===== src/rtl/demux_lane_ctrl.sv =====
// 1:2 L2 demux flow-control scheduler: round-robin lane steering gated by FIFO occupancy, plus link FSM.
// Optional per-lane word counters are enabled with `define DEMUX_CNT_EN.
module demux_lane_ctrl #(
  parameter int DATA_W     = 8,
  parameter int CNT_W      = 4,
  parameter int FIFO_DEPTH = 8,
  parameter int UMB_W      = 3
) (
  input  logic              clk,
  input  logic              reset_L,
  input  logic              init,
  input  logic [UMB_W-1:0]  umbral_AF_in,
  input  logic [UMB_W-1:0]  umbral_AE_in,
  input  logic              valid_in,
  input  logic [DATA_W-1:0] data_in,
  input  logic [CNT_W-1:0]  fifo0_count,
  input  logic [CNT_W-1:0]  fifo1_count,
  output logic              valid_out0,
  output logic              valid_out1,
  output logic [DATA_W-1:0] data_out0,
  output logic [DATA_W-1:0] data_out1,
  output logic              sel,
  output logic              pause,
  output logic [4:0]        state,
  output logic              idle_out,
`ifdef DEMUX_CNT_EN
  output logic              error_out,
  output logic [7:0]        word_cnt0,
  output logic [7:0]        word_cnt1
`else
  output logic              error_out
`endif
);

  typedef enum logic [4:0] {
    ST_RESET  = 5'b00001,
    ST_INIT   = 5'b00010,
    ST_IDLE   = 5'b00100,
    ST_ACTIVE = 5'b01000,
    ST_ERROR  = 5'b10000
  } state_t;

  localparam int CMP_W = ((CNT_W > UMB_W) ? CNT_W : UMB_W) + 1;

  state_t              state_q, state_d;
  logic [UMB_W-1:0]    umb_af_q, umb_af_d;
  logic [UMB_W-1:0]    umb_ae_q, umb_ae_d;
  logic                rr_q, rr_d;
  logic                vo0_q, vo0_d;
  logic                vo1_q, vo1_d;
  logic [DATA_W-1:0]   do0_q, do0_d;
  logic [DATA_W-1:0]   do1_q, do1_d;
  logic                sel_q, sel_d;

  logic [CMP_W-1:0]    cnt0_w, cnt1_w, af_w, ae_w, depth_w, rr_cnt;
  logic                af0, af1, rr_af, alt_af, ae_ok;
  logic                route, lane;

  // Common-width operands so occupancy/threshold compares never truncate.
  always_comb begin
    cnt0_w  = CMP_W'(fifo0_count);
    cnt1_w  = CMP_W'(fifo1_count);
    af_w    = CMP_W'(umb_af_q);
    ae_w    = CMP_W'(umb_ae_q);
    depth_w = CMP_W'(FIFO_DEPTH);
    af0     = (cnt0_w >= af_w);
    af1     = (cnt1_w >= af_w);
    ae_ok   = (cnt0_w <= ae_w) && (cnt1_w <= ae_w);
    rr_af   = rr_q ? af1 : af0;
    alt_af  = rr_q ? af0 : af1;
    rr_cnt  = rr_q ? cnt1_w : cnt0_w;
  end

  always_comb begin
    state_d  = state_q;
    umb_af_d = umb_af_q;
    umb_ae_d = umb_ae_q;
    rr_d     = rr_q;
    route    = 1'b0;
    lane     = rr_q;
    pause    = 1'b1;
    unique case (state_q)
      ST_RESET: state_d = ST_INIT;
      ST_INIT: begin
        if (init) begin
          umb_af_d = umbral_AF_in;
          umb_ae_d = umbral_AE_in;
        end else begin
          state_d = ST_IDLE;
        end
      end
      ST_IDLE, ST_ACTIVE: begin
        pause = af0 & af1;
        if (init) begin
          state_d = ST_INIT;
        end else if (valid_in) begin
          state_d = ST_ACTIVE;
          // Both lanes almost-full still accept into rr until it would overflow.
          if (!rr_af) begin
            route = 1'b1;
            lane  = rr_q;
          end else if (!alt_af) begin
            route = 1'b1;
            lane  = ~rr_q;
          end else if (rr_cnt < depth_w) begin
            route = 1'b1;
            lane  = rr_q;
          end else begin
            state_d = ST_ERROR;
          end
        end else if ((state_q == ST_ACTIVE) && ae_ok) begin
          state_d = ST_IDLE;
        end
      end
      ST_ERROR: state_d = ST_ERROR;
      default:  state_d = ST_RESET;
    endcase
    if (route) rr_d = ~lane;
  end

  always_comb begin
    vo0_d = route & ~lane;
    vo1_d = route & lane;
    do0_d = (route && !lane) ? data_in : do0_q;
    do1_d = (route && lane)  ? data_in : do1_q;
    sel_d = route ? lane : sel_q;
  end

  always_ff @(posedge clk or negedge reset_L) begin
    if (!reset_L) begin
      state_q  <= ST_RESET;
      umb_af_q <= '0;
      umb_ae_q <= '0;
      rr_q     <= 1'b0;
      vo0_q    <= 1'b0;
      vo1_q    <= 1'b0;
      do0_q    <= '0;
      do1_q    <= '0;
      sel_q    <= 1'b0;
    end else begin
      state_q  <= state_d;
      umb_af_q <= umb_af_d;
      umb_ae_q <= umb_ae_d;
      rr_q     <= rr_d;
      vo0_q    <= vo0_d;
      vo1_q    <= vo1_d;
      do0_q    <= do0_d;
      do1_q    <= do1_d;
      sel_q    <= sel_d;
    end
  end

`ifdef DEMUX_CNT_EN
  logic [7:0] wc0_q, wc0_d;
  logic [7:0] wc1_q, wc1_d;
  logic       init_entry;

  // Counters advance on the same edge that raises the matching strobe.
  always_comb begin
    init_entry = (state_d == ST_INIT) && (state_q != ST_INIT);
    wc0_d      = wc0_q;
    wc1_d      = wc1_q;
    if (init_entry) begin
      wc0_d = '0;
      wc1_d = '0;
    end else begin
      if (vo0_d) wc0_d = wc0_q + 8'd1;
      if (vo1_d) wc1_d = wc1_q + 8'd1;
    end
  end

  always_ff @(posedge clk or negedge reset_L) begin
    if (!reset_L) begin
      wc0_q <= '0;
      wc1_q <= '0;
    end else begin
      wc0_q <= wc0_d;
      wc1_q <= wc1_d;
    end
  end

  assign word_cnt0 = wc0_q;
  assign word_cnt1 = wc1_q;
`endif

  assign valid_out0 = vo0_q;
  assign valid_out1 = vo1_q;
  assign data_out0  = do0_q;
  assign data_out1  = do1_q;
  assign sel        = sel_q;
  assign state      = state_q;
  assign idle_out   = (state_q == ST_IDLE);
  assign error_out  = (state_q == ST_ERROR);

endmodule


===== config.mk =====
export PLATFORM = ihp-sg13g2
export DESIGN_NAME = demux_lane_ctrl
export DESIGN_NICKNAME = d
export VERILOG_FILES = /design/src/rtl/demux_lane_ctrl.sv
export SDC_FILE = /design/constraint.sdc
export NUM_CORES = 1
export LEC_CHECK = 0
export BUFFER_PORTS_ARGS = -buffer_cell sg13g2_buf_2
export CORE_ASPECT_RATIO = 0.7
export CORE_MARGIN = 20
export CORE_UTILIZATION = 46
export CTS_CLUSTER_SIZE = 7
export DETAILED_ROUTE_END_ITERATION = 10
export PLACE_DENSITY = 0.69
export SYNTH_ARGS = -nofsm -noshare
export SYNTH_HDL_FRONTEND = slang
export SYNTH_SLANG_ARGS = --single-unit

===== constraint.sdc =====
create_clock -name clk -period 1.4 [get_ports clk]
set_input_delay 0.07 -clock clk [delete_from_list [all_inputs] [get_ports clk]]
set_output_delay 0.07 -clock clk [all_outputs]
set_load 0.05 [all_outputs]

===== ihp-sg13g2_excerpts/config.mk =====
# Excerpt of ihp-sg13g2/config.mk
# A value set with ?= is a default, which the design's own settings replace.
export DONT_USE_CELLS += \
sg13g2_lgcp_1 \
sg13g2_sighold \
sg13g2_slgcp_1 \
sg13g2_dfrbp_2
export IO_PLACER_V ?= Metal2
export IO_PLACER_H ?= Metal3
export MIN_ROUTING_LAYER    ?= Metal2
export MAX_ROUTING_LAYER    ?= Metal5

===== ihp-sg13g2_excerpts/tech.lef =====
# Excerpt of ihp-sg13g2/lef/sg13g2_tech.lef
LAYER Metal2
  TYPE ROUTING ;
  DIRECTION VERTICAL ;
  PITCH 0.48 ;
  WIDTH 0.20 ;
END Metal2
LAYER Metal3
  TYPE ROUTING ;
  DIRECTION HORIZONTAL ;
  PITCH 0.42 ;
  WIDTH 0.20 ;
END Metal3
LAYER Metal4
  TYPE ROUTING ;
  DIRECTION VERTICAL ;
  PITCH 0.48 ;
  WIDTH 0.20 ;
END Metal4
LAYER Metal5
  TYPE ROUTING ;
  DIRECTION HORIZONTAL ;
  PITCH 0.42 ;
  WIDTH 0.20 ;
END Metal5
# Excerpt of ihp-sg13g2/lef/sg13g2_stdcell.lef
SITE CoreSite
  CLASS CORE ;
  SIZE 0.48 BY 3.78 ;
END CoreSite

===== ihp-sg13g2_excerpts/setRC.tcl =====
# Excerpt of ihp-sg13g2/setRC.tcl
# kohm/um and pF/um, for estimates until the routed wires are extracted.
set_layer_rc -layer Metal2 -resistance 2.53519E-03 -capacitance 1.69121E-04
set_layer_rc -layer Metal3 -resistance 1.54329E-03 -capacitance 1.82832E-04
set_layer_rc -layer Metal4 -resistance 6.31424E-04 -capacitance 1.66454E-04
set_layer_rc -layer Metal5 -resistance 6.84051E-04 -capacitance 8.57431E-05
set_wire_rc -signal -resistance 2.07259E-03 -capacitance 1.73072E-04
set_wire_rc -clock -resistance 2.48603E-03 -capacitance 1.44812E-04

===== ihp-sg13g2_excerpts/cells.lib =====
/* Parts of the Liberty data used for synthesis and timing (excerpt, values as in the source).
   Cells: for some kinds of gate, the type with the most total area after synthesis of run 1. It
   also covers part of the worst setup path after layout of run 1. Some of that path's arcs have
   their delay table, with only the index points near the path's slews and loads. Of an arc's
   conditions, only those that set its delay on the path are kept. The other tables are samples, cut
   to their first index points. Other cells, attributes and tables are omitted. */
/* ihp-sg13g2/lib/sg13g2_stdcell_typ_1p20V_25C.lib */
library (sg13g2_stdcell_typ_1p20V_25C) {
  delay_model : table_lookup;
  capacitive_load_unit (1,pf);
  leakage_power_unit : "1pW";
  time_unit : "1ns";
  voltage_unit : "1V";
  nom_temperature : 25;
  nom_voltage : 1.2;
  operating_conditions (sg13g2_stdcell_typ_1p20V_25C) {
    process : 1;
    temperature : 25;
    voltage : 1.2;
  }
  lu_table_template (TIMING_DELAY_7x7ds1) {
    variable_1 : input_net_transition;
    variable_2 : total_output_net_capacitance;
  }
  power_lut_template (passive_POWER_7x1ds1) {
    variable_1 : input_transition_time;
  }
  cell (sg13g2_and2_1) {
    area : 9.072;
    pin (X) {
      direction : "output";
      function : "(A*B)";
      timing () {
        related_pin : "A";
        timing_sense : positive_unate;
        timing_type : combinational;
        cell_rise (TIMING_DELAY_7x7ds1) {
          index_1 ("0.0966, 0.174");
          index_2 ("0.001, 0.0234, 0.039");
          values ( \
            "0.0984872, 0.168245, 0.211872", \
            "0.119611, 0.190195, 0.234048" \
          );
        }
      }
    }
    pin (A) {
      direction : "input";
      capacitance : 0.00254256;
    }
    pin (B) {
      direction : "input";
      capacitance : 0.00253612;
    }
  }
  cell (sg13g2_buf_2) {
    area : 9.072;
    pin (X) {
      direction : "output";
      function : "A";
      timing () {
        related_pin : "A";
        timing_sense : positive_unate;
        timing_type : combinational;
        cell_rise (TIMING_DELAY_7x7ds1) {
          index_1 ("0.0966, 0.174");
          index_2 ("0.001, 0.0468");
          values ( \
            "0.0935084, 0.164723", \
            "0.117733, 0.190429" \
          );
        }
      }
    }
    pin (A) {
      direction : "input";
      capacitance : 0.00261926;
    }
  }
  cell (sg13g2_dfrbpq_1) {
    area : 48.9888;
    cell_leakage_power : 510.516;
    pin (Q) {
      direction : "output";
      function : "IQ";
      timing () {
        related_pin : "CLK";
        timing_sense : non_unate;
        timing_type : rising_edge;
        cell_fall (TIMING_DELAY_7x7ds1) {
          index_1 ("0.0186, 0.0966");
          index_2 ("0.0234, 0.039, 0.0648");
          values ( \
            "0.209118, 0.243731, 0.300859", \
            "0.246853, 0.281603, 0.338701" \
          );
        }
      }
    }
    pin (CLK) {
      direction : "input";
      capacitance : 0.00276968;
      internal_power () {
        rise_power (passive_POWER_7x1ds1) {
          index_1 ("0.0186, 0.0966");
          values ( \
            "0.0110468, 0.0106605" \
          );
        }
      }
    }
    pin (D) {
      direction : "input";
      capacitance : 0.00141962;
    }
    pin (RESET_B) {
      direction : "input";
      capacitance : 0.00508666;
    }
    ff (IQ,IQN) {
      clear : "RESET_B'";
      clocked_on : "CLK";
      next_state : "D";
    }
  }
  cell (sg13g2_mux2_1) {
    area : 18.144;
    cell_leakage_power : 246.339;
    pin (X) {
      direction : "output";
      function : "(!S*A0)+(S*A1)";
      timing () {
        related_pin : "S";
        timing_sense : negative_unate;
        timing_type : combinational;
        when : "(A0 * !A1)";
        cell_fall (TIMING_DELAY_7x7ds1) {
          index_1 ("0.0186, 0.0966");
          index_2 ("0.001, 0.0234");
          values ( \
            "0.138607, 0.204684", \
            "0.171992, 0.237997" \
          );
        }
      }
    }
    pin (A0) {
      direction : "input";
      capacitance : 0.00278055;
    }
    pin (A1) {
      direction : "input";
      capacitance : 0.00288461;
    }
    pin (S) {
      direction : "input";
      capacitance : 0.00505031;
    }
  }
  cell (sg13g2_nand3_1) {
    area : 9.072;
    pin (Y) {
      direction : "output";
      function : "!(A*B*C)";
      timing () {
        related_pin : "C";
        timing_sense : negative_unate;
        timing_type : combinational;
        cell_fall (TIMING_DELAY_7x7ds1) {
          index_1 ("0.0186, 0.0966");
          index_2 ("0.001, 0.0234");
          values ( \
            "0.0571511, 0.192513", \
            "0.0828929, 0.223763" \
          );
        }
      }
    }
    pin (A) {
      direction : "input";
      capacitance : 0.00287977;
    }
    pin (B) {
      direction : "input";
      capacitance : 0.00300949;
    }
    pin (C) {
      direction : "input";
      capacitance : 0.00297917;
    }
  }
  cell (sg13g2_nor2b_1) {
    area : 9.072;
    cell_leakage_power : 130.258;
    pin (Y) {
      direction : "output";
      function : "!(A+!B_N)";
    }
    pin (A) {
      direction : "input";
      capacitance : 0.00292348;
    }
    pin (B_N) {
      direction : "input";
      capacitance : 0.00226593;
    }
  }
  cell (sg13g2_nor3_2) {
    area : 16.3296;
    pin (Y) {
      direction : "output";
      function : "!(A+B+C)";
      timing () {
        related_pin : "B";
        timing_sense : negative_unate;
        timing_type : combinational;
        cell_rise (TIMING_DELAY_7x7ds1) {
          index_1 ("0.0186, 0.0966, 0.174, 0.3294");
          index_2 ("0.001, 0.0468");
          values ( \
            "0.0646975, 0.269395", \
            "0.0892436, 0.298488", \
            "0.103805, 0.324675", \
            "0.121817, 0.374676" \
          );
        }
      }
    }
    pin (A) {
      direction : "input";
      capacitance : 0.00575969;
    }
    pin (B) {
      direction : "input";
      capacitance : 0.0057518;
    }
    pin (C) {
      direction : "input";
      capacitance : 0.00557185;
    }
  }
  cell (sg13g2_xnor2_1) {
    area : 14.5152;
    pin (Y) {
      direction : "output";
      function : "!(A^B)";
      timing () {
        related_pin : "A";
        timing_sense : positive_unate;
        timing_type : combinational;
        when : "B";
        cell_fall (TIMING_DELAY_7x7ds1) {
          index_1 ("0.0186, 0.0966");
          index_2 ("0.001, 0.0234");
          values ( \
            "0.071193, 0.16795", \
            "0.106734, 0.203694" \
          );
        }
      }
    }
    pin (A) {
      direction : "input";
      capacitance : 0.00562179;
    }
    pin (B) {
      direction : "input";
      capacitance : 0.00508831;
    }
  }
}

======== Cells and area after synthesis of run 1, for the excerpt's cell types ========
cells by type
  cell              number  total area (sq um)
  dfrbpq_1          31      1518.7
  mux2_1            22      399.2
  nor2b_1           9       81.6
  and2_1            3       27.2
  nand3_1           3       27.2
  nor3_2            1       16.3
  xnor2_1           1       14.5
  other types (22)  71      705.7
  total             141     2790.4

======== Worst setup path after layout of run 1, arc by arc ========
Loads are pin plus wire capacitance. Wire resistance can move a delay away from a plain table lookup.
launch
  path type ............................... reg-to-reg
  launch clock arrival .................... 0.2157 ns
arcs
  cell      pins      edges         input wire delay (ns)  input transition (ns)  load capacitance (pF)  cell delay (ns)  output arrival (ns)
  dfrbpq_1  CLK -> Q  rise -> fall  0.0000                 0.0384                 0.0256                 0.2233           0.4390
  xnor2_1   A -> Y    fall -> fall  0.0003                 0.0841                 0.0104                 0.1417           0.5810
  nor4_2    D -> Y    fall -> rise  0.0001                 0.0836                 0.0128                 0.1543           0.7354
  and2_1    A -> X    rise -> rise  0.0002                 0.1666                 0.0121                 0.1524           0.8880
  nand3_1   C -> Y    rise -> fall  0.0001                 0.0632                 0.0120                 0.1395           1.0276
  nor3_2    B -> Y    fall -> rise  0.0002                 0.1380                 0.0138                 0.1572           1.1850
  buf_2     A -> X    rise -> rise  0.0001                 0.1269                 0.0212                 0.1344           1.3195
  mux2_1    S -> X    rise -> fall  0.0004                 0.0559                 0.0024                 0.1587           1.4787
end of the path
  arrival time ............................ 1.4787 ns
  required time ........................... 1.5011 ns
  setup slack ............................. 0.0224 ns

==> results of run 1 <==
==> timing repair <==
| item | CTS | global route |
|---|---|---|
| pin swaps | 3 | 6 |
| setup endpoints to repair | 8 | 17 |
| resized for setup | 6 | 6 |
| setup buffers | 4 | 9 |
==> power by group <==
group	internal, uW	switching [uW]
Sequential	1650	145
Combinational	501	734
Clock	285	212
==> cell type report <==
| class | instances | area (um^2) | share of cell area (%) |
|---|---|---|---|
| sequential | 31 | 1526 | 41.88 |
| clock inverter | 1 | 5.443 | 0.1494 |
| multi-input combinational | 98 | 1201 | 32.97 |
| inverter | 9 | 48.99 | 1.345 |
| clock buffer | 15 | 174.2 | 4.781 |
| timing repair buffer | 78 | 687.7 | 18.87 |
==> layer usage <==
layer	track usage, %	vias to the layer above	wire [um]	part of all wire (%)
Metal1	-	701	-	-
Metal2	15.17	605	3111	53
Metal3	8.953	51	2515	43
Metal4	0	0	226	3.9
Metal5	0	-	0	0
==> state kept, by name, indices dropped and copies added (netlist names) <==
name / flops
sel: 1
rr_q: 1
umb_af_q: 3
data_out0: 8
valid_out1: 1
umb_ae_q: 3
state: 5
valid_out0: 1
data_out1: 8
==> worst min path at each step <==
| stage | cells after the start | to | slack (ps) | start |
|---|---|---|---|---|
| finish | 2 | umb_ae_q[1]$_DFFE_PN0P_ | 50 | umbral_AE_in[1] |
| global route | 2 | umb_af_q[0]$_DFFE_PN0P_ | 30 | umbral_AF_in[0] |
| CTS | 2 | umb_af_q[1]$_DFFE_PN0P_ | 40 | umbral_AF_in[1] |
| detailed placement | 2 | umb_ae_q[0]$_DFFE_PN0P_ | 260 | umbral_AE_in[0] |
| global placement | 2 | umb_ae_q[1]$_DFFE_PN0P_ | 260 | umbral_AE_in[1] |
| floorplan | 0 | data_out0[0]$_DFFE_PN0P_ | 170 | reset_L |
==> synth_stat cells (2+ instances only) <==
cell / n / area, um^2
nor4_2: 2 / 43.55
a22oi_1: 4 / 43.39
nand2b_1: 6 / 54.43
nor2b_1: 9 / 81.65
nand4_1: 2 / 21.77
nor4_1: 2 / 21.77
inv_1: 9 / 48.99
nor2_1: 8 / 58.06
a21oi_1: 6 / 54.43
dfrbpq_1: 31 / 1519
a221oi_1: 3 / 43.55
nor3_1: 3 / 27.22
and2_1: 3 / 27.22
a21o_1: 3 / 38.10
nand2_1: 6 / 43.55
nand3_1: 3 / 27.22
o21ai_1: 8 / 72.58
mux2_1: 22 / 399.2
==> cell families (layout without fill, tap and decap cells) <==
logic type	count (synthesis)	after routing	synth area share (%)
flip-flops	31	31	54.42
XOR/XNOR	1	1	0.5202
buffers and inverters	12	103	3.381
multiplexers	23	23	15.02
AND/OR/NAND/NOR	50	50	17.62
AO/OA/AOI/OAI	24	24	9.033
==> metrics by stage <==
step | worst slack [ps] | std cells
floorplan | 0.4867 | 141
global placement | 59.45 | 203
detailed placement | -22.80 | 203
CTS | 2.241 | 223
global route | -70.85 | 232
finish | 22.43 | 232
==> impl_results.md, run 1 <==
* Design Area, Final at approximately 0.0036 mm^2
* Initial DRC count at ~110
* Max_cap viols at 0
* Sequential share of the synthesized area at roughly 54%
* Max FO, Critical Path at 5
* Final setup viols at 0
* Setup tns final at 0 ps
* Final Util at approximately 65%
* Antenna-violating nets left at 0
* Hold-fix buffers, CTS at 0
* Setup crit end: data_out0[3]$_DFFE_PN0P_
* Worst setup path start: state[2]$_DFFE_PN0P_
* H-tree depth at 3
* Power density over the cells at 966.9 mW/mm^2
* GRT Residual Overflow at 0
* Routability cong. at approximately 0.51
* Starting Density at between 40% and 50%
* N_taps at 0
* Port Buffers at 52
* Setup crit start kind: flip-flop
* # IOs at 53
* Mapped Cells at 141
* Fillers at 284
* Routed vias/inst at about 5.8
* Core area at 0.005603 mm^2
* Clk pin slew, worst setup/hold paths at 40 ps
* VDD IR max at 7297 uV
* Total Routed Length at around 5900 um
* R2R cell count at 7
* Worst EP required at 1500 ps
* GRT Util Overall at 5.816%
* CTS max path bufs at 2
* Worst-Skew Late Latency at about 220 ps
* Fin. Hold Viols at 0
* CP arrival at between 1000 and 1500 ps
* R2R Path End: data_out0[3]$_DFFE_PN0P_
* Worst-margin pin slew at 252.3 ps
* Syn Std Cell Area at around 0.0028 mm^2
* First-pass GRT wire length at slightly below 9000 um
* Leak at about 0.14 uW
* Mapped Nets at 167
* Synth cell types at 29
* DR pass1 iterations at 4
* Crit path capture type: flip-flop
* Vias post-DR at 1357
* Synth warnings at 1
* Buf+Inv Stages, Crit Path at 1
* Largest delay share family, worst path: simple AND/OR/NAND/NOR gates
* Final period util at a little over nine tenths
* Fin crit period at about 1400 ps
* Die Ht at ~110 um
* Crit path largest cell delay at roughly 220 ps
* Vias in the first global route at between 1000 and 1500
* Hold slack at ~45 ps
* Cells along the critical path: xnor2_1 -> nor4_2 -> and2_1 -> nand3_1 -> nor3_2 -> buf_2 -> mux2_1
* Cell Rows at 16
* Sink Count at 31
* Skew final at 6.645 ps
* Die width at 133.1 um
* FF-to-FF setup slack at 20 ps
* Worst rel slew slack at between 80% and 90%
* Dpl hpwl at approximately 4600 um
* Num CTS Buffers at 9
* Highest clock rate at between 700 and 800 MHz
* Total Power at approximately 3500 uW
* Crit path depth at 7
* Outcome: completed
* ANT cells at 0
* Most common cell after layout, fill and taps aside: buf_2
* Post-synth top flop: dfrbpq_1
* Routed len/inst at ~25 um
* Residual DRC count at 0
* Max-slew violation count at 0
* Root Driver: buf_4
* Post-DP Area at ~0.0033 mm^2
* Final-stage net count at ~250
* Synth Area per Inst at between 15 and 20 um^2
* Largest net degree at the start of global routing at 9
* Share of post-route cells with drive strength above 1 at between 30% and 40%
* P&R area growth vs syn at 30.56%
* CTS tree: built
* Flop and latch count out of synthesis at 31
* RSZ-0062 raised after global routing: yes
* Crit-path slowest cell: dfrbpq_1
* Initial antenna violation count at 0
* R2R Path Start: state[2]$_DFFE_PN0P_
* Hold crit path type: in -> reg
* Max-fanout violation count at 0
* Die ar. at 0.01400 mm^2
* Most frequent cells in the layout: 54 x buf_2, 28 x buf_1, 27 x dfrbpq_1
* Type of the worst setup path: reg -> reg
Power figures use the tool's default switching activity.
==> inputs of run 2 (changes only) <==
- CORE_MARGIN: 20 -> 24
- GPL_ROUTABILITY_DRIVEN: unset -> 0
- PLACE_DENSITY: 0.69 -> 0.72
- clock period: 1.4 -> 1.12 ns (I/O delays scaled with it)
==> run 2 against run 1 <==
  * The flow now finishes with violations (negative setup slack)
  * Power increased by 28%
  * Worst setup slack got worse by 210 ps
  * Utilization increased by 3.1 points
  * Non-clock buffer count increased by 17
  * Clock power increased by 27%
  * Via count increased by 3.6%
  * Critical path depth unchanged
  * Sequential share of layout area decreased by 1.8 points
  * Clock skew about the same
  * Largest cell class unchanged
  * Highest routed layer unchanged
==> impl_results.md, run 2 (synthesis gave the netlist of run 1 again) <==
* Routed len/inst at 25.98 um (+3.0%)
* Max-slew violation count at 0 (unchanged)
* Initial DRC count at 151 (+39%)
* Starting Density at 49.81% (unchanged)
* H-tree depth at 3 (unchanged)
* Highest clock rate at 763.7 MHz (+5.2%)
* Initial antenna violation count at 0 (unchanged)
* Worst-margin pin slew at 239.3 ps (-12.98 ps)
* CTS tree: built
* Port Buffers at 52 (unchanged)
* Leak at 0.1372 uW (-5.1%)
* Hold-fix buffers, CTS at 0 (unchanged)
* DR pass1 iterations at 4 (unchanged)
* VDD IR max at 6593 uV (-9.6%)
* Clk pin slew, worst setup/hold paths at 40 ps (about the same)
* GRT Util Overall at 5.631% (-0.18 points)
* Setup crit start kind: flip-flop
* Fin. Hold Viols at 0 (unchanged)
* Largest net degree at the start of global routing at 9 (unchanged)
* Antenna-violating nets left at 0 (unchanged)
* Power density over the cells at 1182 mW/mm^2 (+22%)
* Violated checks: negative setup slack
* Sequential Area at 0.001531 mm^2 (+0.36%)
* Final Util at 68.17% (+3.1 points)
* Cell Rows at 16 (unchanged)
* Num CTS Buffers at 9 (unchanged)
* Outcome: finished with violations
* ANT cells at 0 (unchanged)
* Most frequent cells in the layout: 54 x buf_2, 42 x buf_1, 24 x dfrbpq_1
* Metal2 wire length at 3745 um (+20%)
* Total Routed Length at 6468 um (+11%)
* GRT Residual Overflow at 0 (unchanged)
* Die ar. at 0.01597 mm^2 (+14%)
* Die width at 141.1 um (+6.0%)
* Placed instance count at 229 (+13%)
* Area of the multi-input gates at 0.001225 mm^2 (+2.0%)
* P&R area growth vs syn at 36.87%
* Final period util at 116.9% (+19 points)
* Clock power share at 14.0% (about the same)
* Worst rel slew slack at 90.46% (+0.52 points)
* Cells along the critical path: nor2b_2 -> a221oi_1 -> nor4_2 -> a21oi_2 -> o21ai_1 -> buf_4 -> mux2_1
* Crit path largest cell delay at 210 ps (about the same)
* Pre-CTS setup slack at -204.2 ps (-181.4 ps)
* Final-stage net count at 270 (+6.7%)
* Share of post-route cells with drive strength above 1 at 36.95% (+2.5 points)
* Residual DRC count at 0 (unchanged)
* N_taps at 0 (unchanged)
* CP arrival at 1400 ps (-80 ps)
* Crit-path slowest cell: nor4_2
* Final setup viols at 21 (+21)
* Max_cap viols at 0 (unchanged)
* Sink Count at 31 (unchanged)
* Root Driver: buf_4
* Max FO, Critical Path at 5 (unchanged)
* Combinational power share at 36.6% (+1.6 points)
* Type of the worst setup path: reg -> reg
* Final non-filler cell total at 249 (+7.3%)
* Max-fanout violation count at 0 (unchanged)
* CTS max path bufs at 2 (unchanged)
* Worst setup margin at -189.4 ps (-211.8 ps)
* # IOs at 53 (unchanged)
* Worst EP required at 1210 ps (-290 ps)
* First-pass GRT wire length at 9864 um (+12%)
* Sw Ratio at 31.31% (+0.35 points)
* Pint at 3101 uW (+28%)
* Routed vias/inst at 5.647 (-3.5%)
* Setup tns final at -3196 ps (-3196 ps)
* Vias post-DR at 1406 (+3.6%)
* Fin crit period at 1309 ps (-68.19 ps)
* Psw at 1414 uW (+30%)
* Hold crit path type: in -> reg
* Dpl hpwl at 5034 um (+9.3%)
* RSZ-0062 raised after global routing: yes
* Metal4 Routed Length at 155 um (-31%)
* Seq pwr share at 49.4% (-1.4 points)
* Worst-Skew Late Latency at 210 ps (about the same)
* Skew final at 6.377 ps (-0.2687 ps)
* Fillers at 272 (-4.2%)
* Crit path capture type: flip-flop
* Vias in the first global route at 1500 (+7.8%)
* Metal3 Wirelength at 2566 um (+2.0%)
* Die Ht at 113.2 um (+7.6%)
* Core area at 0.005603 mm^2 (unchanged)
* Most common cell after layout, fill and taps aside: buf_2
run 2: path summary, 6_finish.rpt:
kind,start,end,slack [ps],cells after the start
setup / recovery,umb_af_q[0]$_DFFE_PN0P_,data_out1[0]$_DFFE_PN0P_,-190,7
hold / removal,umbral_AF_in[1],umb_af_q[1]$_DFFE_PN0P_,40,2
setup reg to reg,umb_af_q[0]$_DFFE_PN0P_,data_out1[0]$_DFFE_PN0P_,-190,7
hold reg to reg,sel$_DFFE_PN0P_,sel$_DFFE_PN0P_,310,2
max in group asynchronous,reset_L,data_out0[5]$_DFFE_PN0P_,730,2
min in group asynchronous,reset_L,umb_af_q[0]$_DFFE_PN0P_,80,1
run 2: final cells by class:
cell class              instances  share of cell area (%)
flip-flops and latches         31                   40.09
multi-input cells              98                   32.07
repair buffers                 95                   21.81
clock buffers                  15                   4.561
inverters                       9                   1.330
clock inverters                 1                  0.1425
run 2: critical path: cells and delay by family, from the launching register on:
kind | cells | cell delay [ps]
AO/OA/AOI/OAI | 3 | 340
buffers and inverters | 1 | 150
flip-flops | 1 | 200
multiplexers | 1 | 160
AND/OR/NAND/NOR | 2 | 330
run 2: stage by stage:
stage	hold WS, ps	power [uW]	area, um^2
6_report	35.43	4515	3819
5_1_grt	19.31	4738	3819
4_1_cts	26.76	4487	3798
3_5_place_dp	251.5	3814	3529
3_3_place_gp	247.8	3761	3529
2_1_floorplan	153.0	3264	2800
run 2: what timing repair did:
action | CTS | global route
pin swaps | 5 | 9
resized for setup | 7 | 12
setup endpoints to repair | 21 | 25
setup buffers | 8 | 3
run 2: metal layers:
| layer | up-vias | track usage (%) | share of wire (%) |
|---|---|---|---|
| Metal2 | 634 | 15.11 | 58 |
| Metal4 | 0 | 0 | 2.4 |
| Metal3 | 35 | 8.300 | 40 |
| Metal1 | 737 | - | - |
| Metal5 | - | 0 | 0 |
run 2: power by group through the flow:
stage	sequential (uW)	clock, uW	combinational (uW)
detailed placement	2230	0	1580
global route	2270	695	1770
finish	2230	631	1650
global placement	2220	0	1540
floorplan	2640	0	626
CTS	2230	646	1620
